[config.mk]
export PLATFORM = ihp-sg13g2
export DESIGN_NAME = apb_fsm_controller
export DESIGN_NICKNAME = d
export VERILOG_FILES = /design/src/rtl/bridge_pkg.sv /design/src/rtl/apb_fsm_controller.sv
export SDC_FILE = /design/constraint.sdc
export NUM_CORES = 1
export LEC_CHECK = 0
export BUFFER_PORTS_ARGS = -buffer_cell sg13g2_buf_2
export CORE_MARGIN = 18
export CORE_UTILIZATION = 55
export CTS_BUF_LIST = sg13g2_buf_2
export DETAILED_ROUTE_END_ITERATION = 10
export PLACE_DENSITY = 0.91
export SLEW_MARGIN = 15
export SYNTH_ARGS = -nofsm -noshare
export SYNTH_HDL_FRONTEND = slang
export SYNTH_SLANG_ARGS = --single-unit
[constraint.sdc]
create_clock -name HCLK -period 1.9 [get_ports HCLK]
set_input_delay 0.19 -clock HCLK [delete_from_list [all_inputs] [get_ports HCLK]]
set_output_delay 0.19 -clock HCLK [all_outputs]
set_load 0.05 [all_outputs]
[src/rtl/bridge_pkg.sv]
// bridge_pkg: shared state encoding, default widths and peripheral map for the AHB2APB bridge.
package bridge_pkg;

    typedef enum logic [2:0] {
        IDLE,
        WWAIT,
        READ,
        RENABLE,
        WRITE,
        WENABLE,
        WRITEP,
        WENABLEP
    } state_t;

    localparam int ADDR_W_DEF = 32;
    localparam int DATA_W_DEF = 32;
    localparam int NSEL_DEF   = 3;

    localparam logic [31:0] PERIPH0_BASE = 32'h4000_0000;
    localparam logic [31:0] PERIPH1_BASE = 32'h4000_1000;
    localparam logic [31:0] PERIPH2_BASE = 32'h4000_2000;
    localparam logic [31:0] REGION_TOP   = 32'h4000_FFFF;

    // Only the 4 KB windows up to the last peripheral base carry a real select.
    function automatic logic sel_in_range(input logic [3:0] nib);
        return nib <= PERIPH2_BASE[15:12];
    endfunction

endpackage

[src/rtl/apb_fsm_controller.sv]
// apb_fsm_controller: sequences APB setup/enable phases for AHB transfers,
// with one pending transfer accepted behind a posted write.
module apb_fsm_controller
    import bridge_pkg::*;
#(
    parameter int ADDR_W = ADDR_W_DEF,
    parameter int DATA_W = DATA_W_DEF,
    parameter int NSEL   = NSEL_DEF
) (
    input  logic              HCLK,
    input  logic              HRESETn,
    input  logic              valid,
    input  logic              HWRITE,
    input  logic [ADDR_W-1:0] HADDR,
    input  logic [DATA_W-1:0] HWDATA,
    input  logic [NSEL-1:0]   TEMP_SEL,
    output logic [NSEL-1:0]   PSEL,
    output logic              PENABLE,
    output logic              PWRITE,
    output logic [ADDR_W-1:0] PADDR,
    output logic [DATA_W-1:0] PWDATA,
    output logic              HREADYout
);

    state_t            r_state, w_state_nxt;
    logic [ADDR_W-1:0] r_addr, r_addr_p, w_addr_d;
    logic [NSEL-1:0]   r_sel, r_sel_p, w_sel_d, w_sel_in;
    logic              r_dir, r_dir_p, w_dir_d;
    logic [DATA_W-1:0] r_data, w_data_d;
    logic              w_acc, w_cap, w_cap_p;
    logic [NSEL-1:0]   r_psel, w_psel;
    logic              r_penable, w_penable, r_pwrite, w_pwrite, r_hready, w_hready;
    logic [ADDR_W-1:0] r_paddr, w_paddr;
    logic [DATA_W-1:0] r_pwdata, w_pwdata;

    assign w_acc    = valid & r_hready;
    assign w_cap    = w_acc & (r_state != WWAIT);
    assign w_cap_p  = w_acc & (r_state == WWAIT);
    assign w_sel_in = sel_in_range(HADDR[15:12]) ? TEMP_SEL : '0;

    assign PSEL      = r_psel;
    assign PENABLE   = r_penable;
    assign PWRITE    = r_pwrite;
    assign PADDR     = r_paddr;
    assign PWDATA    = r_pwdata;
    assign HREADYout = r_hready;

    always_ff @(posedge HCLK or negedge HRESETn) begin
        if (!HRESETn)
            r_state <= IDLE;
        else
            r_state <= w_state_nxt;
    end

    always_comb begin
        w_state_nxt = IDLE;
        case (r_state)
            IDLE, RENABLE, WENABLE: w_state_nxt = w_acc ? (HWRITE ? WWAIT : READ) : IDLE;
            WWAIT:                  w_state_nxt = w_acc ? WRITEP : WRITE;
            READ:                   w_state_nxt = RENABLE;
            WRITE:                  w_state_nxt = WENABLE;
            WRITEP:                 w_state_nxt = WENABLEP;
            WENABLEP:               w_state_nxt = r_dir_p ? WRITE : READ;
            default:                w_state_nxt = IDLE;
        endcase
    end

    // Next values of the active transfer registers; the setup outputs load from these
    // so a transfer captured on this edge is already on the APB bus next cycle.
    always_comb begin
        w_addr_d = r_addr;
        w_sel_d  = r_sel;
        w_dir_d  = r_dir;
        w_data_d = r_data;
        if (w_cap) begin
            w_addr_d = HADDR;
            w_sel_d  = w_sel_in;
            w_dir_d  = HWRITE;
        end
        if (r_state == WENABLEP) begin
            w_addr_d = r_addr_p;
            w_sel_d  = r_sel_p;
            w_dir_d  = r_dir_p;
        end
        if (r_state == WWAIT || (r_state == WENABLEP && r_dir_p))
            w_data_d = HWDATA;
    end

    always_comb begin
        w_psel    = r_psel;
        w_penable = 1'b0;
        w_pwrite  = r_pwrite;
        w_paddr   = r_paddr;
        w_pwdata  = r_pwdata;
        w_hready  = 1'b1;
        case (w_state_nxt)
            READ: begin
                w_psel   = w_sel_d;
                w_paddr  = w_addr_d;
                w_pwrite = 1'b0;
                w_hready = 1'b0;
            end
            WRITE, WRITEP: begin
                w_psel   = w_sel_d;
                w_paddr  = w_addr_d;
                w_pwdata = w_data_d;
                w_pwrite = 1'b1;
                w_hready = 1'b0;
            end
            RENABLE, WENABLE: w_penable = 1'b1;
            WENABLEP: begin
                w_penable = 1'b1;
                w_hready  = 1'b0;
            end
            default: w_psel = '0;
        endcase
    end

    always_ff @(posedge HCLK or negedge HRESETn) begin
        if (!HRESETn) begin
            r_addr    <= '0;
            r_sel     <= '0;
            r_dir     <= 1'b0;
            r_data    <= '0;
            r_addr_p  <= '0;
            r_sel_p   <= '0;
            r_dir_p   <= 1'b0;
            r_psel    <= '0;
            r_penable <= 1'b0;
            r_pwrite  <= 1'b0;
            r_paddr   <= '0;
            r_pwdata  <= '0;
            r_hready  <= 1'b1;
        end else begin
            r_addr    <= w_addr_d;
            r_sel     <= w_sel_d;
            r_dir     <= w_dir_d;
            r_data    <= w_data_d;
            if (w_cap_p) begin
                r_addr_p <= HADDR;
                r_sel_p  <= w_sel_in;
                r_dir_p  <= HWRITE;
            end
            r_psel    <= w_psel;
            r_penable <= w_penable;
            r_pwrite  <= w_pwrite;
            r_paddr   <= w_paddr;
            r_pwdata  <= w_pwdata;
            r_hready  <= w_hready;
        end
    end

endmodule

[ihp-sg13g2_excerpts/config.mk]
# From ihp-sg13g2/config.mk (excerpt)
# A value set with ?= is a default, which the design's own settings replace.
export DONT_USE_CELLS += \
sg13g2_lgcp_1 \
sg13g2_sighold \
sg13g2_slgcp_1 \
sg13g2_dfrbp_2
export IO_PLACER_V ?= Metal2
export IO_PLACER_H ?= Metal3
export CORE_MARGIN ?= 17.5
export PLACE_DENSITY ?= 0.65
export MIN_ROUTING_LAYER    ?= Metal2
export MAX_ROUTING_LAYER    ?= Metal5
[ihp-sg13g2_excerpts/tech.lef]
# From ihp-sg13g2/lef/sg13g2_tech.lef (excerpt)
LAYER Metal1
  TYPE ROUTING ;
  DIRECTION HORIZONTAL ;
  PITCH 0.42 ;
  WIDTH 0.16 ;
END Metal1
LAYER Metal2
  TYPE ROUTING ;
  DIRECTION VERTICAL ;
  PITCH 0.48 ;
  WIDTH 0.20 ;
END Metal2
LAYER Metal3
  TYPE ROUTING ;
  DIRECTION HORIZONTAL ;
  PITCH 0.42 ;
  WIDTH 0.20 ;
END Metal3
LAYER Metal4
  TYPE ROUTING ;
  DIRECTION VERTICAL ;
  PITCH 0.48 ;
  WIDTH 0.20 ;
END Metal4
LAYER Metal5
  TYPE ROUTING ;
  DIRECTION HORIZONTAL ;
  PITCH 0.42 ;
  WIDTH 0.20 ;
END Metal5
# From ihp-sg13g2/lef/sg13g2_stdcell.lef (excerpt)
SITE CoreSite
  CLASS CORE ;
  SIZE 0.48 BY 3.78 ;
END CoreSite
[ihp-sg13g2_excerpts/setRC.tcl]
# From ihp-sg13g2/setRC.tcl (excerpt)
# Resistance in kohm and capacitance in pF, per um of wire. Final timing uses extracted values instead.
set_layer_rc -layer Metal2 -resistance 2.53519E-03 -capacitance 1.69121E-04
set_layer_rc -layer Metal3 -resistance 1.54329E-03 -capacitance 1.82832E-04
set_layer_rc -layer Metal4 -resistance 6.31424E-04 -capacitance 1.66454E-04
set_layer_rc -layer Metal5 -resistance 6.84051E-04 -capacitance 8.57431E-05
set_wire_rc -signal -resistance 2.07259E-03 -capacitance 1.73072E-04
set_wire_rc -clock -resistance 2.48603E-03 -capacitance 1.44812E-04
[ihp-sg13g2_excerpts/cells.lib]
/* Parts of the Liberty data used for synthesis and timing (excerpt, values as in the source).
   Cells: for some kinds of gate, the type with the most total area after synthesis of run 1. It
   also covers part of the worst setup path after layout of run 1. Some of that path's arcs have
   their delay table, with only the index points near the path's slews and loads. Further tables are
   examples, with their first few index points only. Other cells, attributes and tables are omitted.
   */
/* ihp-sg13g2/lib/sg13g2_stdcell_typ_1p20V_25C.lib */
library (sg13g2_stdcell_typ_1p20V_25C) {
  delay_model : table_lookup;
  capacitive_load_unit (1,pf);
  leakage_power_unit : "1pW";
  time_unit : "1ns";
  voltage_unit : "1V";
  nom_temperature : 25;
  nom_voltage : 1.2;
  operating_conditions (sg13g2_stdcell_typ_1p20V_25C) {
    process : 1;
    temperature : 25;
    voltage : 1.2;
  }
  power_lut_template (POWER_7x7ds1) {
    variable_1 : input_transition_time;
    variable_2 : total_output_net_capacitance;
  }
  lu_table_template (TIMING_DELAY_7x7ds1) {
    variable_1 : input_net_transition;
    variable_2 : total_output_net_capacitance;
  }
  power_lut_template (passive_POWER_7x1ds1) {
    variable_1 : input_transition_time;
  }
  cell (sg13g2_a21oi_2) {
    area : 14.5152;
    pin (Y) {
      direction : "output";
      function : "!((A1*A2)+B1)";
      timing () {
        related_pin : "A2";
        timing_sense : negative_unate;
        timing_type : combinational;
        cell_rise (TIMING_DELAY_7x7ds1) {
          index_1 ("0.0186, 0.0966");
          index_2 ("0.001, 0.0468");
          values ( \
            "0.0509954, 0.185723", \
            "0.0785486, 0.218856" \
          );
        }
      }
    }
    pin (A1) {
      direction : "input";
      capacitance : 0.00581304;
    }
    pin (A2) {
      direction : "input";
      capacitance : 0.00608028;
    }
    pin (B1) {
      direction : "input";
      capacitance : 0.00564011;
    }
  }
  cell (sg13g2_buf_16) {
    area : 45.36;
    cell_leakage_power : 1385.39;
    pin (X) {
      direction : "output";
      function : "A";
    }
    pin (A) {
      direction : "input";
      capacitance : 0.0170499;
    }
  }
  cell (sg13g2_buf_2) {
    area : 9.072;
    pin (X) {
      direction : "output";
      function : "A";
      timing () {
        related_pin : "A";
        timing_sense : positive_unate;
        timing_type : combinational;
        cell_rise (TIMING_DELAY_7x7ds1) {
          index_1 ("0.0186, 0.0966, 0.174, 0.3294");
          index_2 ("0.0468, 0.078");
          values ( \
            "0.126202, 0.169967", \
            "0.164723, 0.20844", \
            "0.190429, 0.234213", \
            "0.229717, 0.272788" \
          );
        }
      }
    }
    pin (A) {
      direction : "input";
      capacitance : 0.00261926;
    }
  }
  cell (sg13g2_dfrbpq_1) {
    area : 48.9888;
    cell_leakage_power : 510.516;
    pin (Q) {
      direction : "output";
      function : "IQ";
      timing () {
        related_pin : "CLK";
        timing_sense : non_unate;
        timing_type : rising_edge;
        cell_rise (TIMING_DELAY_7x7ds1) {
          index_1 ("0.0186, 0.0966, 0.174");
          index_2 ("0.0234, 0.039");
          values ( \
            "0.221556, 0.264872", \
            "0.259702, 0.303134", \
            "0.28525, 0.328671" \
          );
        }
      }
    }
    pin (CLK) {
      direction : "input";
      capacitance : 0.00276968;
      internal_power () {
        rise_power (passive_POWER_7x1ds1) {
          index_1 ("0.0186, 0.0966, 0.174");
          values ( \
            "0.0110468, 0.0106605, 0.0106869" \
          );
        }
      }
    }
    pin (D) {
      direction : "input";
      capacitance : 0.00141962;
    }
    pin (RESET_B) {
      direction : "input";
      capacitance : 0.00508666;
    }
    ff (IQ,IQN) {
      clear : "RESET_B'";
      clocked_on : "CLK";
      next_state : "D";
    }
  }
  cell (sg13g2_mux2_1) {
    area : 18.144;
    cell_leakage_power : 246.339;
    pin (X) {
      direction : "output";
      function : "(!S*A0)+(S*A1)";
      timing () {
        related_pin : "A1";
        timing_sense : positive_unate;
        timing_type : combinational;
        cell_fall (TIMING_DELAY_7x7ds1) {
          index_1 ("0.0186, 0.0966");
          index_2 ("0.001, 0.0234, 0.039");
          values ( \
            "0.0969935, 0.171768, 0.209285", \
            "0.128675, 0.204437, 0.242149" \
          );
        }
      }
      internal_power () {
        related_pin : "S";
        rise_power (POWER_7x7ds1) {
          index_1 ("0.0186, 0.0966");
          index_2 ("0.001, 0.0234, 0.039");
          values ( \
            "0.00907677, 0.00945737, 0.00948487", \
            "0.00898543, 0.00934673, 0.00940513" \
          );
        }
      }
    }
    pin (A0) {
      direction : "input";
      capacitance : 0.00278055;
    }
    pin (A1) {
      direction : "input";
      capacitance : 0.00288461;
    }
    pin (S) {
      direction : "input";
      capacitance : 0.00505031;
    }
  }
  cell (sg13g2_nor2_2) {
    area : 10.8864;
    pin (Y) {
      direction : "output";
      function : "!(A+B)";
      timing () {
        related_pin : "B";
        timing_sense : negative_unate;
        timing_type : combinational;
        cell_fall (TIMING_DELAY_7x7ds1) {
          index_1 ("0.0186, 0.0966, 0.174, 0.3294");
          index_2 ("0.001, 0.0234, 0.039");
          values ( \
            "0.0197571, 0.0476104, 0.0650549", \
            "0.0386333, 0.0870498, 0.10944", \
            "0.0485818, 0.112864, 0.141504", \
            "0.060578, 0.150354, 0.188545" \
          );
        }
      }
    }
    pin (A) {
      direction : "input";
      capacitance : 0.00580332;
    }
    pin (B) {
      direction : "input";
      capacitance : 0.00560432;
    }
  }
  cell (sg13g2_o21ai_1) {
    area : 9.072;
    cell_leakage_power : 126.64;
    pin (Y) {
      direction : "output";
      function : "!((A1+A2)*B1)";
    }
    pin (A1) {
      direction : "input";
      capacitance : 0.00337155;
    }
    pin (A2) {
      direction : "input";
      capacitance : 0.0033406;
    }
    pin (B1) {
      direction : "input";
      capacitance : 0.00320963;
    }
  }
}
* After elaboration in Yosys (flattened, before gate mapping)
Cells that the tools add are included.
** Storage, ports and cells
- Register bits :: 176
- Latch bits :: 0
- Bits in writable memories :: 0
- ROM bits :: 0
- Word-level logic and storage cells :: 55
- Memories :: 0
** Cells by class
- Add/sub/neg operators :: 0
- Multiply operators :: 0
- Divide/modulo/power cells :: 0
- $lt $le $gt $ge :: 1
- Equal/unequal tests :: 14
- Shifts and indexed selects :: 0
- Multiplexer cells :: 15
- Bitwise logic cells :: 3
- Reductions and logical operators :: 9
** Operators by type and width (count)
- two-way mux 32 bit :: 3
- equality test 3 bit (second input constant) :: 8
- one-hot mux 3 bit (6 select lines) :: 1
- equality test 3 x 2 -> 1 bit (second input constant) :: 4
- two-way mux 3 bit :: 4
- OR reduction 3 bit :: 3
- two-way mux 2 bit :: 3
- one-hot mux 3 bit (2 select lines) :: 1
- <= comparator 4 x 2 -> 1 bit (second input constant) :: 1
- OR reduction 4 bit :: 1
- AND 1 bit :: 3
- equality test 3 x 1 -> 1 bit (second input constant) :: 1
- zero test 3 bit :: 1
- != test 3 x 1 -> 1 bit (second input constant) :: 1
- two-way mux 1 bit :: 2
- one-hot mux 1 bit (2 select lines) :: 1
- nonzero test 2 bit :: 1
- OR reduction 2 bit :: 1
- logical AND 1 bit :: 1
- logical OR 1 bit :: 1

* Logic depth before layout (Yosys ltp)
Gate-level depths: netlist of run 1.
- Word-level depth :: 6
- Depth in mapped cells :: 7
- Depth with buffers taken out :: 5

* Worst setup path before layout of run 1
OpenSTA, ideal clock, no wires.
- Kind :: flip-flop to flip-flop
- From :: register r_state[2]
- To :: register r_psel[0], in the netlist PSEL[0]
- Arrival time :: 943 ps
- Setup slack :: 839 ps
- Cell stages (with the launch flop) :: 8
- Path buffers :: 2
- Period minus slack after synthesis :: 1061 ps
- Path through :: dfrbpq_1 > nor2_2 > a21oi_2 > buf_8 > buf_16 > mux2_2 > a221oi_1 > a21o_1
** Between the ends
- Longest elaborated chain between the ends :: 6
- Elaborated cells on any way between the ends :: 23
** RTL lines
- start, declared :: line apb_fsm_controller.sv:25 : state_t r_state, w_state_nxt;
- start signal, assigned :: line apb_fsm_controller.sv:52 : r_state <= w_state_nxt;
- equality test 3 x 2 -> 1 bit, or another cell as far along :: line apb_fsm_controller.sv:57 : case (r_state)
- OR reduction 3 bit :: line apb_fsm_controller.sv:57
- one-hot mux 3 bit (6 select lines) :: line apb_fsm_controller.sv:57
- equality test 3 bit / equality test 3 x 2 -> 1 bit (equally long branches) :: line apb_fsm_controller.sv:96 : case (w_state_nxt)
- OR reduction 3 bit (no line)
- one-hot mux 3 bit (2 select lines) :: line apb_fsm_controller.sv:96
- end signal, assigned :: line apb_fsm_controller.sv:144 : r_psel <= w_psel;
- end, declared :: line apb_fsm_controller.sv:31 : logic [NSEL-1:0] r_psel, w_psel;
Several ways; a longest one is shown, not always the timed one.
A chain may end at the register's enable or synchronous reset.

* Worst setup path in the final report of run 1
- From :: register r_state[1]
- To :: register r_paddr[14], in the netlist PADDR[14]
** Between the ends
- Elaborated cells on any way between the ends :: 18
** RTL lines
- != test 3 x 1 -> 1 bit :: line apb_fsm_controller.sv:37 : assign w_cap = w_acc & (r_state != WWAIT);
- AND 1 bit :: line apb_fsm_controller.sv:37
- two-way mux 32 bit :: line apb_fsm_controller.sv:75 : if (w_cap) begin
- two-way mux 32 bit (*) :: line apb_fsm_controller.sv:80 : if (r_state == WENABLEP) begin
- named net w_addr_d[14] :: line apb_fsm_controller.sv:26 : logic [ADDR_W-1:0] r_addr, r_addr_p, w_addr_d;
- end signal, assigned :: line apb_fsm_controller.sv:147 : r_paddr <= w_paddr;
- end, declared :: line apb_fsm_controller.sv:33 : logic [ADDR_W-1:0] r_paddr, w_paddr;
The timed path passes the listed nets; every way through them passes the cells marked *.

* Cells and area after synthesis of run 1, for the excerpt's cell types
** Cells by type
- dfrbpq_1 :: count 144, total area 7054.4 µm²
- mux2_1 :: count 156, total area 2830.5 µm²
- buf_16 :: count 6, total area 272.2 µm²
- buf_2 :: count 10, total area 90.7 µm²
- o21ai_1 :: count 9, total area 81.6 µm²
- nor2_2 :: count 2, total area 21.8 µm²
- a21oi_2 :: count 1, total area 14.5 µm²
- types not in the excerpt (17) :: count 61, total area 693.0 µm²
- total :: count 389, total area 11058.7 µm²

* Slew, load and delay along the final worst setup path of run 1
With extracted wires. A load is pins plus wire; the timer also models wire resistance, so a delay can differ from the table's value at that load.
** Launch
- Kind :: flip-flop to flip-flop
- Clock arrival at the launching flip-flop :: 0.4202 ns
** Arcs
- dfrbpq_1 :: arc CLK->Q, transitions rise->rise, wire delay to the input 0.0000 ns, input slew 0.0564 ns, load 0.0265 pF, cell delay 0.2484 ns
- nor2_2 :: arc B->Y, transitions rise->fall, wire delay to the input 0.0003 ns, input slew 0.1133 ns, load 0.0299 pF, cell delay 0.1023 ns
- a21oi_2 :: arc A2->Y, transitions fall->rise, wire delay to the input 0.0005 ns, input slew 0.0704 ns, load 0.0438 pF, cell delay 0.1983 ns
- buf_2 :: arc A->X, transitions rise->rise, wire delay to the input 0.0004 ns, input slew 0.2022 ns, load 0.0499 pF, cell delay 0.2013 ns
- buf_2 :: arc A->X, transitions rise->rise, wire delay to the input 0.0011 ns, input slew 0.1098 ns, load 0.0608 pF, cell delay 0.1881 ns
- mux2_1 :: arc S->X, transitions rise->fall, wire delay to the input 0.0007 ns, input slew 0.1304 ns, load 0.0050 pF, cell delay 0.1931 ns
- mux2_1 :: arc A1->X, transitions fall->fall, wire delay to the input 0.0000 ns, input slew 0.0403 ns, load 0.0128 pF, cell delay 0.1453 ns
- mux2_1 :: arc A0->X, transitions fall->fall, wire delay to the input 0.0002 ns, input slew 0.0626 ns, load 0.0074 pF, cell delay 0.1364 ns
** End of the path
- Arrival time :: 1.8367 ns
- Data required time :: 2.1931 ns
- Setup slack :: 0.3564 ns

==> run summary, run 1 <==
RUN STATUS
--------------------------------------------------------------------------------
Outcome                                                             finished, violations left
Failing checks                                                      max-fanout violations

POWER AND IR DROP
--------------------------------------------------------------------------------
Sequential cell fraction of total power                                    53.6%
Internal portion of total power                                          8.81 mW
Combinational power share                                                  36.0%
Net switching fraction of the power                                        29.3%
Pwr Density                                                          895 mW/mm^2
Worst vdd ir                                                            0.0150 V
Power dissipated by switching net loads                                  3.66 mW
Static Leak                                                               491 nW
Relative contribution of the clock network to total power                  10.4%

CRITICAL PATH
--------------------------------------------------------------------------------
Sort of element at the end of the critical path                         register
Data arrival time at the worst-slack endpoint                            1.84 ns
CP Launch Type                                                          register
Peak fanout along the critical path                                            8
Worst path max stage delay                                               0.25 ns
Worst-path cell chain                                               nor2_2, a21oi_2, buf_2, buf_2, mux2_1, mux2_1, mux2_1
Critical Path Slowest Stage Cell                                        dfrbpq_1
Worst EP required                                                        2.19 ns
Cell mode on critical path                                                mux2_1
Setup CP Type                                                            reg2reg

FINISH
--------------------------------------------------------------------------------
NumNets Final                                                                749
Area growth, synth to finish                                               25.9%
Fraction of final layout cells with drive strength greater than 1          30.8%
Diode insertion count for antenna repair                                       0
Layout Cell Area excl Fill                                          0.0139 sq mm

FLOORPLANNING
--------------------------------------------------------------------------------
Die area                                                            0.0316 sq mm
Placement Rows                                                                37
Tap cell count                                                                 0
Total core area                                                     0.0197 sq mm
Die height                                                                178 um
Io pins                                                                      141
DIE WIDTH                                                                 178 um
Initial core utilization                                                   56.0%

CTS
--------------------------------------------------------------------------------
Clk pin slew, worst setup/hold paths                                     0.06 ns
Clock tree from TritonCTS                                                   done
Number of H-tree branching levels                                              5
TritonCTS sink count                                                         144
Latest clock arrival within the worst-skew pair                          0.43 ns
Max Buffers Root-to-Sink                                                       3
Root cell of the clock tree                                                buf_2
Post-cts repair resize count                                                   0
Number of buffers created by CTS                                              49

PLACED DESIGN
--------------------------------------------------------------------------------
Placed Area                                                         0.0123 sq mm
Detailed placement HPWL                                                 15500 um
RePlAce Congestion                                                         0.511
Number of buffer cells added on primary ports                                140

GLOBAL ROUTE
--------------------------------------------------------------------------------
Overflow left after global routing                                             0
Initial antenna violation count                                                0
Via count of the first global-routing pass                                  4580
Maximum number of pins on one net before global-route repair                  17
Global-route wire length before repair                                  33700 um
Global Route Usage Sum                                                     9.49%

STA
--------------------------------------------------------------------------------
Least-Margin Pin Slew                                                   0.345 ns
Number of max-slew violations in the final report                              0
Fraction of the cycle the final worst path needs                           81.2%
Total setup violations reported at the end of the flow                         0
Unrepaired setup endpoints after global routing                               no
Fmax                                                                     648 MHz
Crit path time final                                                     1.54 ns
Max-fanout violation count                                                     1
Setup tns final                                                             0 ns
Relative slew slack                                                        86.2%
Largest clock skew in the final design                                 0.0223 ns
Final Hold Violating Endpoints                                                 0

DETAILED ROUTING
--------------------------------------------------------------------------------
Via density per instance                                                    5.91
Amount of wire on Metal4 after detailed routing                           231 um
Final routed wirelength across all metal layers                         22300 um
Post-route Metal2 wirelength                                            13100 um
Post-route antenna net violation count                                         0
DRT iter0 DRCs                                                               217
Number of iterations in the first detailed-routing pass                        6
Vias                                                                        4091
Metal3 Routed Length                                                     8950 um
# DRC                                                                          0
Per-cell routed wire length                                              32.2 um

YOSYS
--------------------------------------------------------------------------------
Post-synthesis average cell area                                      28.4 sq um
Fraction of synthesized cell area taken by the top area cell type          63.8%
Cell types occupying the most area after synthesis                  dfrbpq_1, mux2_1, buf_16, mux2_2, buf_2
Cell taking the most area after synthesis                               dfrbpq_1
Number of cells produced by synthesis                                        389
Netlist cell types                                                            24
Combined area of all synthesized cells                              0.0111 sq mm
Register bit total from synthesis                                            144
Seq/Total Area, Yosys                                                      63.8%
Warnings from Yosys                                                            1
Post-synth net total                                                         460

MIN PATH
--------------------------------------------------------------------------------
Path type of the worst min-delay path                                     in2reg

JOB
--------------------------------------------------------------------------------
Max-cap viol count                                                             0

==> through the flow <==
step / setup slack (ns) / hold slack [ns] / instances / util [%] / power (mW)
after floorplan: 0.839 / 0.263 / 389 / - / 10.2
after global placement: 0.406 / 0.274 / 558 / 62.1 / 10.9
after detailed placement: 0.384 / 0.285 / 558 / 62.1 / 11.1
final: 0.356 / 0.0977 / 692 / 70.5 / 12.5
after CTS: 0.358 / 0.0183 / 691 / 70.5 / 12.4
after global routing: 0.241 / 0.0364 / 692 / 70.5 / 13.0
==> Yosys cell counts <==
cell,count
buf_4,5
nand2b_2,1
a21o_1,4
nand3_1,6
nand3b_1,1
a21oi_1,4
a22oi_1,2
mux2_1,156
nor2_2,2
a221oi_1,3
buf_2,10
nand2b_1,2
inv_1,6
o21ai_1,9
nor2b_1,1
and2_1,2
nor2_1,5
dfrbpq_1,144
buf_16,6
nand2_1,7
buf_1,2
mux2_2,8
buf_8,2
a21oi_2,1
==> registers in the layout, indices dropped and copies added (netlist names) <==
| register | flops |
|---|---|
| PENABLE | 1 |
| PADDR | 32 |
| r_addr_p | 32 |
| r_sel | 3 |
| PWDATA | 32 |
| PWRITE | 1 |
| r_sel_p | 3 |
| r_addr | 32 |
| PSEL | 3 |
| HREADYout | 1 |
| r_state | 3 |
| r_dir_p | 1 |
==> path summary, 6_finish.rpt <==
path | slack [ns] | start | end | depth (start not counted)
setup / recovery | 0.36 | r_state[1]$_DFF_PN0_ | PADDR[14]$_DFFE_PN0P_ | 7
hold / removal | 0.1 | valid | r_state[1]$_DFF_PN0_ | 4
setup reg to reg | 0.36 | r_state[1]$_DFF_PN0_ | PADDR[14]$_DFFE_PN0P_ | 7
hold reg to reg | 0.30 | r_sel_p[2]$_DFFE_PN0P_ | r_sel_p[2]$_DFFE_PN0P_ | 2
max in group asynchronous | 0.79 | HRESETn | r_addr_p[29]$_DFFE_PN0P_ | 5
min in group asynchronous | 0.39 | HRESETn | r_addr_p[18]$_DFFE_PN0P_ | 2
==> cell families after synthesis <==
kind of cell    after synthesis  synth area share [%]
mux                         164                  27.0
flops                       144                  63.8
buf+inv                      31                  4.79
simple gates                 27                  2.13
compound gates               23                  2.25
==> power groups by stage <==
stage / Sequential, mW / Clock [mW] / Combinational, mW
after floorplan: 7.73 / 0 / 2.43
after global placement: 6.68 / 0 / 4.24
after detailed placement: 6.73 / 0 / 4.37
after CTS: 6.68 / 1.29 / 4.48
after global routing: 6.79 / 1.45 / 4.74
final: 6.68 / 1.30 / 4.49
==> cell type report <==
class	count	area [sq um]
multi-input cells	214	3470
repair buffers	263	2830
inverters	6	32.7
fillers	775	5810
flip-flops and latches	144	7050
clock inverters	16	87.1
clock buffers	49	445
==> per-layer routing <==
metal / vias to the layer above / GRT usage (%) / part of all wire [%]
Metal1: 2084 / - / -
Metal2: 1945 / 25.5 / 59
Metal3: 62 / 13.8 / 40
Metal4: 0 / 0.0574 / 1.0
Metal5: - / 0 / 0
==> layout by cell type (no fill, tap or decap), types with 2 or more instances in the layout <==
cell           netlist  final
a21oi_1              4      4
nand3_1              6      6
buf_1                2     42
mux2_2               8      8
inv_1                6     22
nand2b_1             2      2
o21ai_1              9      9
a22oi_1              2      2
mux2_1             156    156
a221oi_1             3      3
buf_2               10    199
dfrbpq_1           144    144
a21o_1               4      4
nor2_2               2      2
dlygate4sd3_1        0     69
nand2_1              7      7
and2_1               2      2
nor2_1               5      5
==> repair_timing <==
action / in CTS / in global routing
hold endpoints to repair: 68 / 2
hold buffers: 68 / 1
setup buffers: 0 / 0
==> critical path: cells and delay by family (launching register included) <==
kind,cells,cell delay [ns]
mux,3,0.48
buf+inv,2,0.39
flops,1,0.25
compound gates,1,0.20
simple gates,1,0.10
Note: power is estimated with default switching activity, not from simulation.
==> run 2, diff against run 1 <==
--- a/config.mk
+++ b/config.mk
@@ -7,10 +7,10 @@
 export LEC_CHECK = 0
 export BUFFER_PORTS_ARGS = -buffer_cell sg13g2_buf_2
 export CORE_MARGIN = 18
-export CORE_UTILIZATION = 55
+export CORE_UTILIZATION = 49
 export CTS_BUF_LIST = sg13g2_buf_2
 export DETAILED_ROUTE_END_ITERATION = 10
-export PLACE_DENSITY = 0.91
+export PLACE_DENSITY = 0.86
 export SLEW_MARGIN = 15
 export SYNTH_ARGS = -nofsm -noshare
 export SYNTH_HDL_FRONTEND = slang
==> constraint.sdc (replaced) <==
create_clock -name HCLK -period 1.36 [get_ports HCLK]
set_input_delay 0.136 -clock HCLK [delete_from_list [all_inputs] [get_ports HCLK]]
set_output_delay 0.136 -clock HCLK [all_outputs]
set_load 0.05 [all_outputs]
==> run 2 against run 1 <==
Clock skew shrank 0.0068 ns. Sequential share of layout area shrank 0.68 points. Critical path depth is the same. Global-route usage shrank 0.77 points. The flow still finishes with violations (max-fanout violations).
==> run summary, run 2 (same netlist as run 1, synthesis figures left out) <==
POWER AND IR DROP
--------------------------------------------------------------------------------
Worst vdd ir                                                           0.00680 V   was 0.0150 V
Static Leak                                                               620 nW   was 491 nW
Pwr Density                                                         1240 mW/mm^2   was 895 mW/mm^2

CTS
--------------------------------------------------------------------------------
Root cell of the clock tree                                                buf_2   unchanged
TritonCTS sink count                                                         144   unchanged
Clk pin slew, worst setup/hold paths                                     0.06 ns   about the same
Clock tree from TritonCTS                                                   done   unchanged
Max Buffers Root-to-Sink                                                       3   unchanged
Number of setup buffers added after CTS                                        0   unchanged
Number of H-tree branching levels                                              5   unchanged
Number of buffers created by CTS                                              49   unchanged
Latest clock arrival within the worst-skew pair                          0.43 ns   about the same

DETAILED ROUTING
--------------------------------------------------------------------------------
Via density per instance                                                    5.86   was 5.91
Number of iterations in the first detailed-routing pass                        4   was 6
Per-cell routed wire length                                              31.9 um   was 32.2 um
DRT iter0 DRCs                                                               247   was 217
Post-route Metal2 wirelength                                            12600 um   was 13100 um
Vias                                                                        4129   was 4091
Metal3 Routed Length                                                     9580 um   was 8950 um
Post-route antenna net violation count                                         0   unchanged
Final routed wirelength across all metal layers                         22500 um   was 22300 um
# DRC                                                                          0   unchanged
Amount of wire on Metal4 after detailed routing                           323 um   was 231 um

CRITICAL PATH
--------------------------------------------------------------------------------
Worst-path cell chain                                               nor2_2, a21oi_2, buf_8, buf_2, mux2_2, mux2_1, mux2_1   was nor2_2, a21oi_2, buf_2, buf_2, mux2_1, mux2_1, mux2_1
CP Launch Type                                                          register   unchanged
Setup CP Type                                                            reg2reg   unchanged
Sort of element at the end of the critical path                         register   unchanged
Worst path max stage delay                                               0.24 ns   was 0.25 ns
Critical Path Slowest Stage Cell                                        dfrbpq_1   unchanged
Worst EP required                                                        1.67 ns   was 2.19 ns
Data arrival time at the worst-slack endpoint                            1.59 ns   was 1.84 ns
Setup slack on the worst flop-to-flop path                               0.08 ns   was 0.36 ns
Peak fanout along the critical path                                            7   was 8
Cell mode on critical path                                                mux2_1   unchanged

STA
--------------------------------------------------------------------------------
Number of max-slew violations in the final report                              0   unchanged
Relative slew slack                                                        90.4%   was 86.2%
Crit path time final                                                     1.28 ns   was 1.54 ns
Final Hold Violating Endpoints                                                 0   unchanged
Post-route worst hold slack                                            0.0655 ns   was 0.0977 ns
Unrepaired setup endpoints after global routing                               no   unchanged
Largest clock skew in the final design                                 0.0155 ns   was 0.0223 ns
Fraction of the cycle the final worst path needs                           94.4%   was 81.2%
Setup tns final                                                             0 ns   unchanged
Fmax                                                                     779 MHz   was 648 MHz
Max-fanout violation count                                                     1   unchanged
Total setup violations reported at the end of the flow                         0   unchanged
Least-Margin Pin Slew                                                   0.241 ns   was 0.345 ns

PLACED DESIGN
--------------------------------------------------------------------------------
RePlAce Congestion                                                         0.494   was 0.511
Detailed placement HPWL                                                 15600 um   was 15500 um
Number of buffer cells added on primary ports                                140   unchanged

FLOORPLANNING
--------------------------------------------------------------------------------
Total core area                                                     0.0221 sq mm   was 0.0197 sq mm
Io pins                                                                      141   unchanged
Die area                                                            0.0347 sq mm   was 0.0316 sq mm
Initial core utilization                                                   50.1%   was 56.0%
Die height                                                                186 um   was 178 um
Tap cell count                                                                 0   unchanged
Placement Rows                                                                39   was 37
DIE WIDTH                                                                 186 um   was 178 um

RUN STATUS
--------------------------------------------------------------------------------
Failing checks                                                      max-fanout violations   unchanged
Outcome                                                             finished, violations left   unchanged

FINISH
--------------------------------------------------------------------------------
Combined area of the multi-input logic cells                        0.00347 sq mm   unchanged
Area growth, synth to finish                                               27.7%   was 25.9%
Area taken by flip-flops and latches                                0.00706 sq mm   was 0.00705 sq mm
Most common library cell in the layout ignoring fill and taps              buf_2   unchanged
Fraction of final layout cells with drive strength greater than 1          31.9%   was 30.8%
Commonest cells after routing, fill and taps aside                  buf_2, mux2_1, dfrbpq_1, dlygate4sd3_1, buf_1   unchanged
Diode insertion count for antenna repair                                       0   unchanged
NumNets Final                                                                762   was 749
Filler cell count                                                            989   was 775
Core utilization of the finished layout                                    64.0%   was 70.5%

GLOBAL ROUTE
--------------------------------------------------------------------------------
Initial antenna violation count                                                0   unchanged
Maximum number of pins on one net before global-route repair                  17   unchanged
Global Route Usage Sum                                                     8.72%   was 9.49%
Via count of the first global-routing pass                                  4652   was 4580
Global-route wire length before repair                                  34100 um   was 33700 um
Overflow left after global routing                                             0   unchanged

MIN PATH
--------------------------------------------------------------------------------
Path type of the worst min-delay path                                   in2async   was in2reg

JOB
--------------------------------------------------------------------------------
Max-cap viol count                                                             0   unchanged

run 2: report_power, final:
group          switching [mW]  internal (mW)
registers               0.679           8.65
clock network            1.06          0.744
logic                    3.36           2.99
run 2: area by class of cell:
type	count	area share [%]
inverters	6	0.231
repair buffers	276	21.4
clock buffers	49	3.15
clock inverters	16	0.617
multi-input cells	214	24.6
flip-flops and latches	144	50.0
run 2: critical path, delay by kind of cell (launching register included):
kind / cells / cell delay (ns)
multiplexers: 3 / 0.45
buffers and inverters: 2 / 0.25
flip-flops: 1 / 0.24
AO/OA/AOI/OAI: 1 / 0.13
AND/OR/NAND/NOR: 1 / 0.10
run 2: final timing paths:
path / start / cells past startpoint / end
setup / recovery: r_state[2]$_DFF_PN0_ / 7 / PADDR[0]$_DFFE_PN0P_
hold / removal: HRESETn / 2 / r_addr_p[16]$_DFFE_PN0P_
setup reg to reg: r_state[2]$_DFF_PN0_ / 7 / PADDR[0]$_DFFE_PN0P_
hold reg to reg: PWRITE$_DFFE_PN0P_ / 2 / PWRITE$_DFFE_PN0P_
max in group asynchronous: HRESETn / 3 / PADDR[3]$_DFFE_PN0P_
min in group HCLK: HADDR[26] / 3 / r_addr_p[26]$_DFFE_PN0P_
run 2: per-stage QoR:
step	cells	power [mW]	instance area [sq um]	worst slack, ns
6_report	705	17.5	14100	0.0764
2_1_floorplan	389	14.2	11100	0.299
4_1_cts	704	17.5	14100	0.0158
3_5_place_dp	568	15.6	12400	0.0426
5_1_grt	705	18.2	14100	0.00165
3_3_place_gp	567	15.4	12400	0.148
run 2: per-layer routing:
layer	part of all wire (%)	GRT usage, %
Metal5	0	0
Metal4	1.4	0
Metal3	43	13.4
Metal2	56	22.4
run 2: timing repair:
item,in CTS,in global routing
setup endpoints to repair,0,17
endpoints found under the hold margin,77,2
hold buffers,71,1
resized for setup,0,4
==> run 3, diff against run 2 <==
--- a/config.mk
+++ b/config.mk
@@ -11,6 +11,7 @@
 export CTS_BUF_LIST = sg13g2_buf_2
 export DETAILED_ROUTE_END_ITERATION = 10
 export PLACE_DENSITY = 0.86
+export SETUP_SLACK_MARGIN = 0.3
 export SLEW_MARGIN = 15
 export SYNTH_ARGS = -nofsm -noshare
 export SYNTH_HDL_FRONTEND = slang
==> run 3 against run 2 <==
The flow still finishes with violations (max-fanout violations). Die area stayed put. Maximum frequency increased by 11%. Utilization up 5.1 points. Sequential share of layout area is 3.7 points lower. Final cell count is 8.4% higher. Critical path depth unchanged. Critical endpoint is now PADDR[25]$_DFFE_PN0P_.
==> run summary, run 3 (same netlist as run 1, synthesis figures left out) <==
FLOORPLANNING
--------------------------------------------------------------------------------
Initial core utilization                                                   50.1%   unchanged
Placement Rows                                                                39   unchanged
Die height                                                                186 um   unchanged
Die area                                                            0.0347 sq mm   unchanged
Io pins                                                                      141   unchanged
Tap cell count                                                                 0   unchanged
DIE WIDTH                                                                 186 um   unchanged
Total core area                                                     0.0221 sq mm   unchanged

MIN PATH
--------------------------------------------------------------------------------
Hold-critical path depth                                                       7
Worst Hold Launch                                                          valid
Path type of the worst min-delay path                                     in2reg   was in2async
Hold worst-path end                                                 PWRITE$_DFFE_PN0P_

RUN STATUS
--------------------------------------------------------------------------------
Outcome                                                             finished, violations left   unchanged
Failing checks                                                      max-fanout violations   unchanged

GLOBAL ROUTE
--------------------------------------------------------------------------------
Global Route Usage Sum                                                     8.95%   was 8.72%
Global-route wire length before repair                                  35100 um   was 34100 um
Overflow left after global routing                                             0   unchanged
Initial antenna violation count                                                0   unchanged
Via count of the first global-routing pass                                  4766   was 4652
Maximum number of pins on one net before global-route repair                  17   unchanged

FINISH
--------------------------------------------------------------------------------
Filler cell count                                                            892   was 989
Most common library cell in the layout ignoring fill and taps              buf_2   unchanged
Commonest cells after routing, fill and taps aside                  buf_2, mux2_1, dfrbpq_1, buf_1, dlygate4sd3_1   was buf_2, mux2_1, dfrbpq_1, dlygate4sd3_1, buf_1
NumNets Final                                                                821   was 762
Fraction of final layout cells with drive strength greater than 1          32.9%   was 31.9%
Area growth, synth to finish                                               37.9%   was 27.7%
Diode insertion count for antenna repair                                       0   unchanged

CTS
--------------------------------------------------------------------------------
Root cell of the clock tree                                                buf_2   unchanged
Number of buffers created by CTS                                              49   unchanged
Max Buffers Root-to-Sink                                                       3   unchanged
Latest clock arrival within the worst-skew pair                          0.44 ns   was 0.43 ns
Number of H-tree branching levels                                              5   unchanged
Clock tree from TritonCTS                                                   done   unchanged
TritonCTS sink count                                                         144   unchanged
Clk pin slew, worst setup/hold paths                                     0.06 ns   about the same

PLACED DESIGN
--------------------------------------------------------------------------------
Detailed placement HPWL                                                 15500 um   was 15600 um
RePlAce Congestion                                                         0.501   was 0.494
Number of buffer cells added on primary ports                                140   unchanged

JOB
--------------------------------------------------------------------------------
Max-cap viol count                                                             0   unchanged

STA
--------------------------------------------------------------------------------
Least-Margin Pin Slew                                                   0.244 ns   was 0.241 ns
Crit path time final                                                     1.15 ns   was 1.28 ns
Max-fanout violation count                                                     1   unchanged
Fmax                                                                     867 MHz   was 779 MHz
Setup tns final                                                             0 ns   unchanged
Total setup violations reported at the end of the flow                         0   unchanged
Final Hold Violating Endpoints                                                 0   unchanged
Unrepaired setup endpoints after global routing                              yes   was no
Number of max-slew violations in the final report                              0   unchanged
Relative slew slack                                                        90.3%   was 90.4%
Post-route worst hold slack                                             0.228 ns   was 0.0655 ns
Fraction of the cycle the final worst path needs                           84.8%   was 94.4%
Largest clock skew in the final design                                 0.0243 ns   was 0.0155 ns

POWER AND IR DROP
--------------------------------------------------------------------------------
Pwr Density                                                         1230 mW/mm^2   was 1240 mW/mm^2
Static Leak                                                               581 nW   was 620 nW
Worst vdd ir                                                           0.00919 V   was 0.00680 V

DETAILED ROUTING
--------------------------------------------------------------------------------
# DRC                                                                          0   unchanged
Vias                                                                        4392   was 4129
Via density per instance                                                    5.75   was 5.86
Per-cell routed wire length                                              30.8 um   was 31.9 um
Number of iterations in the first detailed-routing pass                        5   was 4
DRT iter0 DRCs                                                               285   was 247
Post-route antenna net violation count                                         0   unchanged
Final routed wirelength across all metal layers                         23500 um   was 22500 um

CRITICAL PATH
--------------------------------------------------------------------------------
Worst path max stage delay                                               0.19 ns   was 0.24 ns
Worst EP required                                                        1.67 ns   about the same
Sort of element at the end of the critical path                         register   unchanged
Worst reg2reg endpoint                                              PADDR[25]$_DFFE_PN0P_   was PADDR[0]$_DFFE_PN0P_
Setup slack on the worst flop-to-flop path                               0.21 ns   was 0.08 ns
Launch instance of the worst register-to-register path              HREADYout$_DFF_PN1_   was r_state[2]$_DFF_PN0_
CP Launch Type                                                          register   unchanged
Cell mode on critical path                                                mux2_1   unchanged
Worst-path cell chain                                               nand2b_2, a21oi_2, buf_8, buf_16, mux2_1, mux2_1, mux2_1   was nor2_2, a21oi_2, buf_8, buf_2, mux2_2, mux2_1, mux2_1
Setup CP Type                                                            reg2reg   unchanged
Data arrival time at the worst-slack endpoint                            1.46 ns   was 1.59 ns
Path depth of the worst reg2reg path                                           7   unchanged
Peak fanout along the critical path                                            8   was 7
Critical Path Slowest Stage Cell                                        dfrbpq_2   was dfrbpq_1

## run 3: stage by stage
stage	instance area (sq um)	power [mW]	worst slack (ns)	util, %	cells
3_3_place_gp	12400	15.4	0.167	56.3	568
4_1_cts	14600	18.1	0.211	66.3	737
2_1_floorplan	11100	14.2	0.305	-	389
5_1_grt	15300	19.6	0.118	69.1	764
6_report	15300	18.8	0.207	69.1	764
3_5_place_dp	12400	15.7	0.0932	56.3	568
## run 3: per-layer routing
layer	global-route usage [%]	vias to the layer above	routed length [um]
Metal4	0.0649	0	425
Metal1	-	2240	-
Metal3	13.3	79	9430
Metal5	0	-	0
Metal2	23.5	2073	13700
## run 3: final cells by class
class / instances / area (sq um) / share of cell area [%]
clock buffer: 49 / 445 / 2.91
clock inverter: 16 / 87.1 / 0.571
inverter: 6 / 32.7 / 0.214
multi-input combinational: 214 / 3490 / 22.9
sequential: 144 / 7060 / 46.3
timing repair buffer: 335 / 4140 / 27.1
## run 3: report_power, final
part	internal [mW]	total (mW)	switching, mW
combinational	3.98	7.59	3.61
sequential	8.66	9.34	0.686
clock	0.745	1.82	1.08
total	13.4	18.8	5.37
## run 3: timing repair
item | in CTS | in global routing
resized for setup | 36 | 38
cloned | 0 | 0
pin swaps | 8 | 5
setup endpoints to repair | 120 | 132
hold buffers | 73 | 1
endpoints found under the hold margin | 84 | 1
setup buffers | 31 | 26
## run 3: worst max path at each step
stage                              start                     to  slack (ns)  cells past startpoint
CTS                  HREADYout$_DFF_PN1_  PADDR[10]$_DFFE_PN0P_        0.21                      7
detailed placement  r_state[2]$_DFF_PN0_   PADDR[0]$_DFFE_PN0P_        0.09                      7
global placement     HREADYout$_DFF_PN1_  PADDR[16]$_DFFE_PN0P_        0.17                      7
global route         HREADYout$_DFF_PN1_  PADDR[26]$_DFFE_PN0P_        0.12                      7
finish               HREADYout$_DFF_PN1_  PADDR[25]$_DFFE_PN0P_        0.21                      7
floorplan           r_state[2]$_DFF_PN0_    PSEL[0]$_DFFE_PN0N_        0.31                      7
## run 3: worst max-delay path: cells and delay by family, from the launching register on
kind | cells | cell delay [ns]
compound gates | 1 | 0.12
buf+inv | 2 | 0.21
flops | 1 | 0.19
mux | 3 | 0.40
simple gates | 1 | 0.12
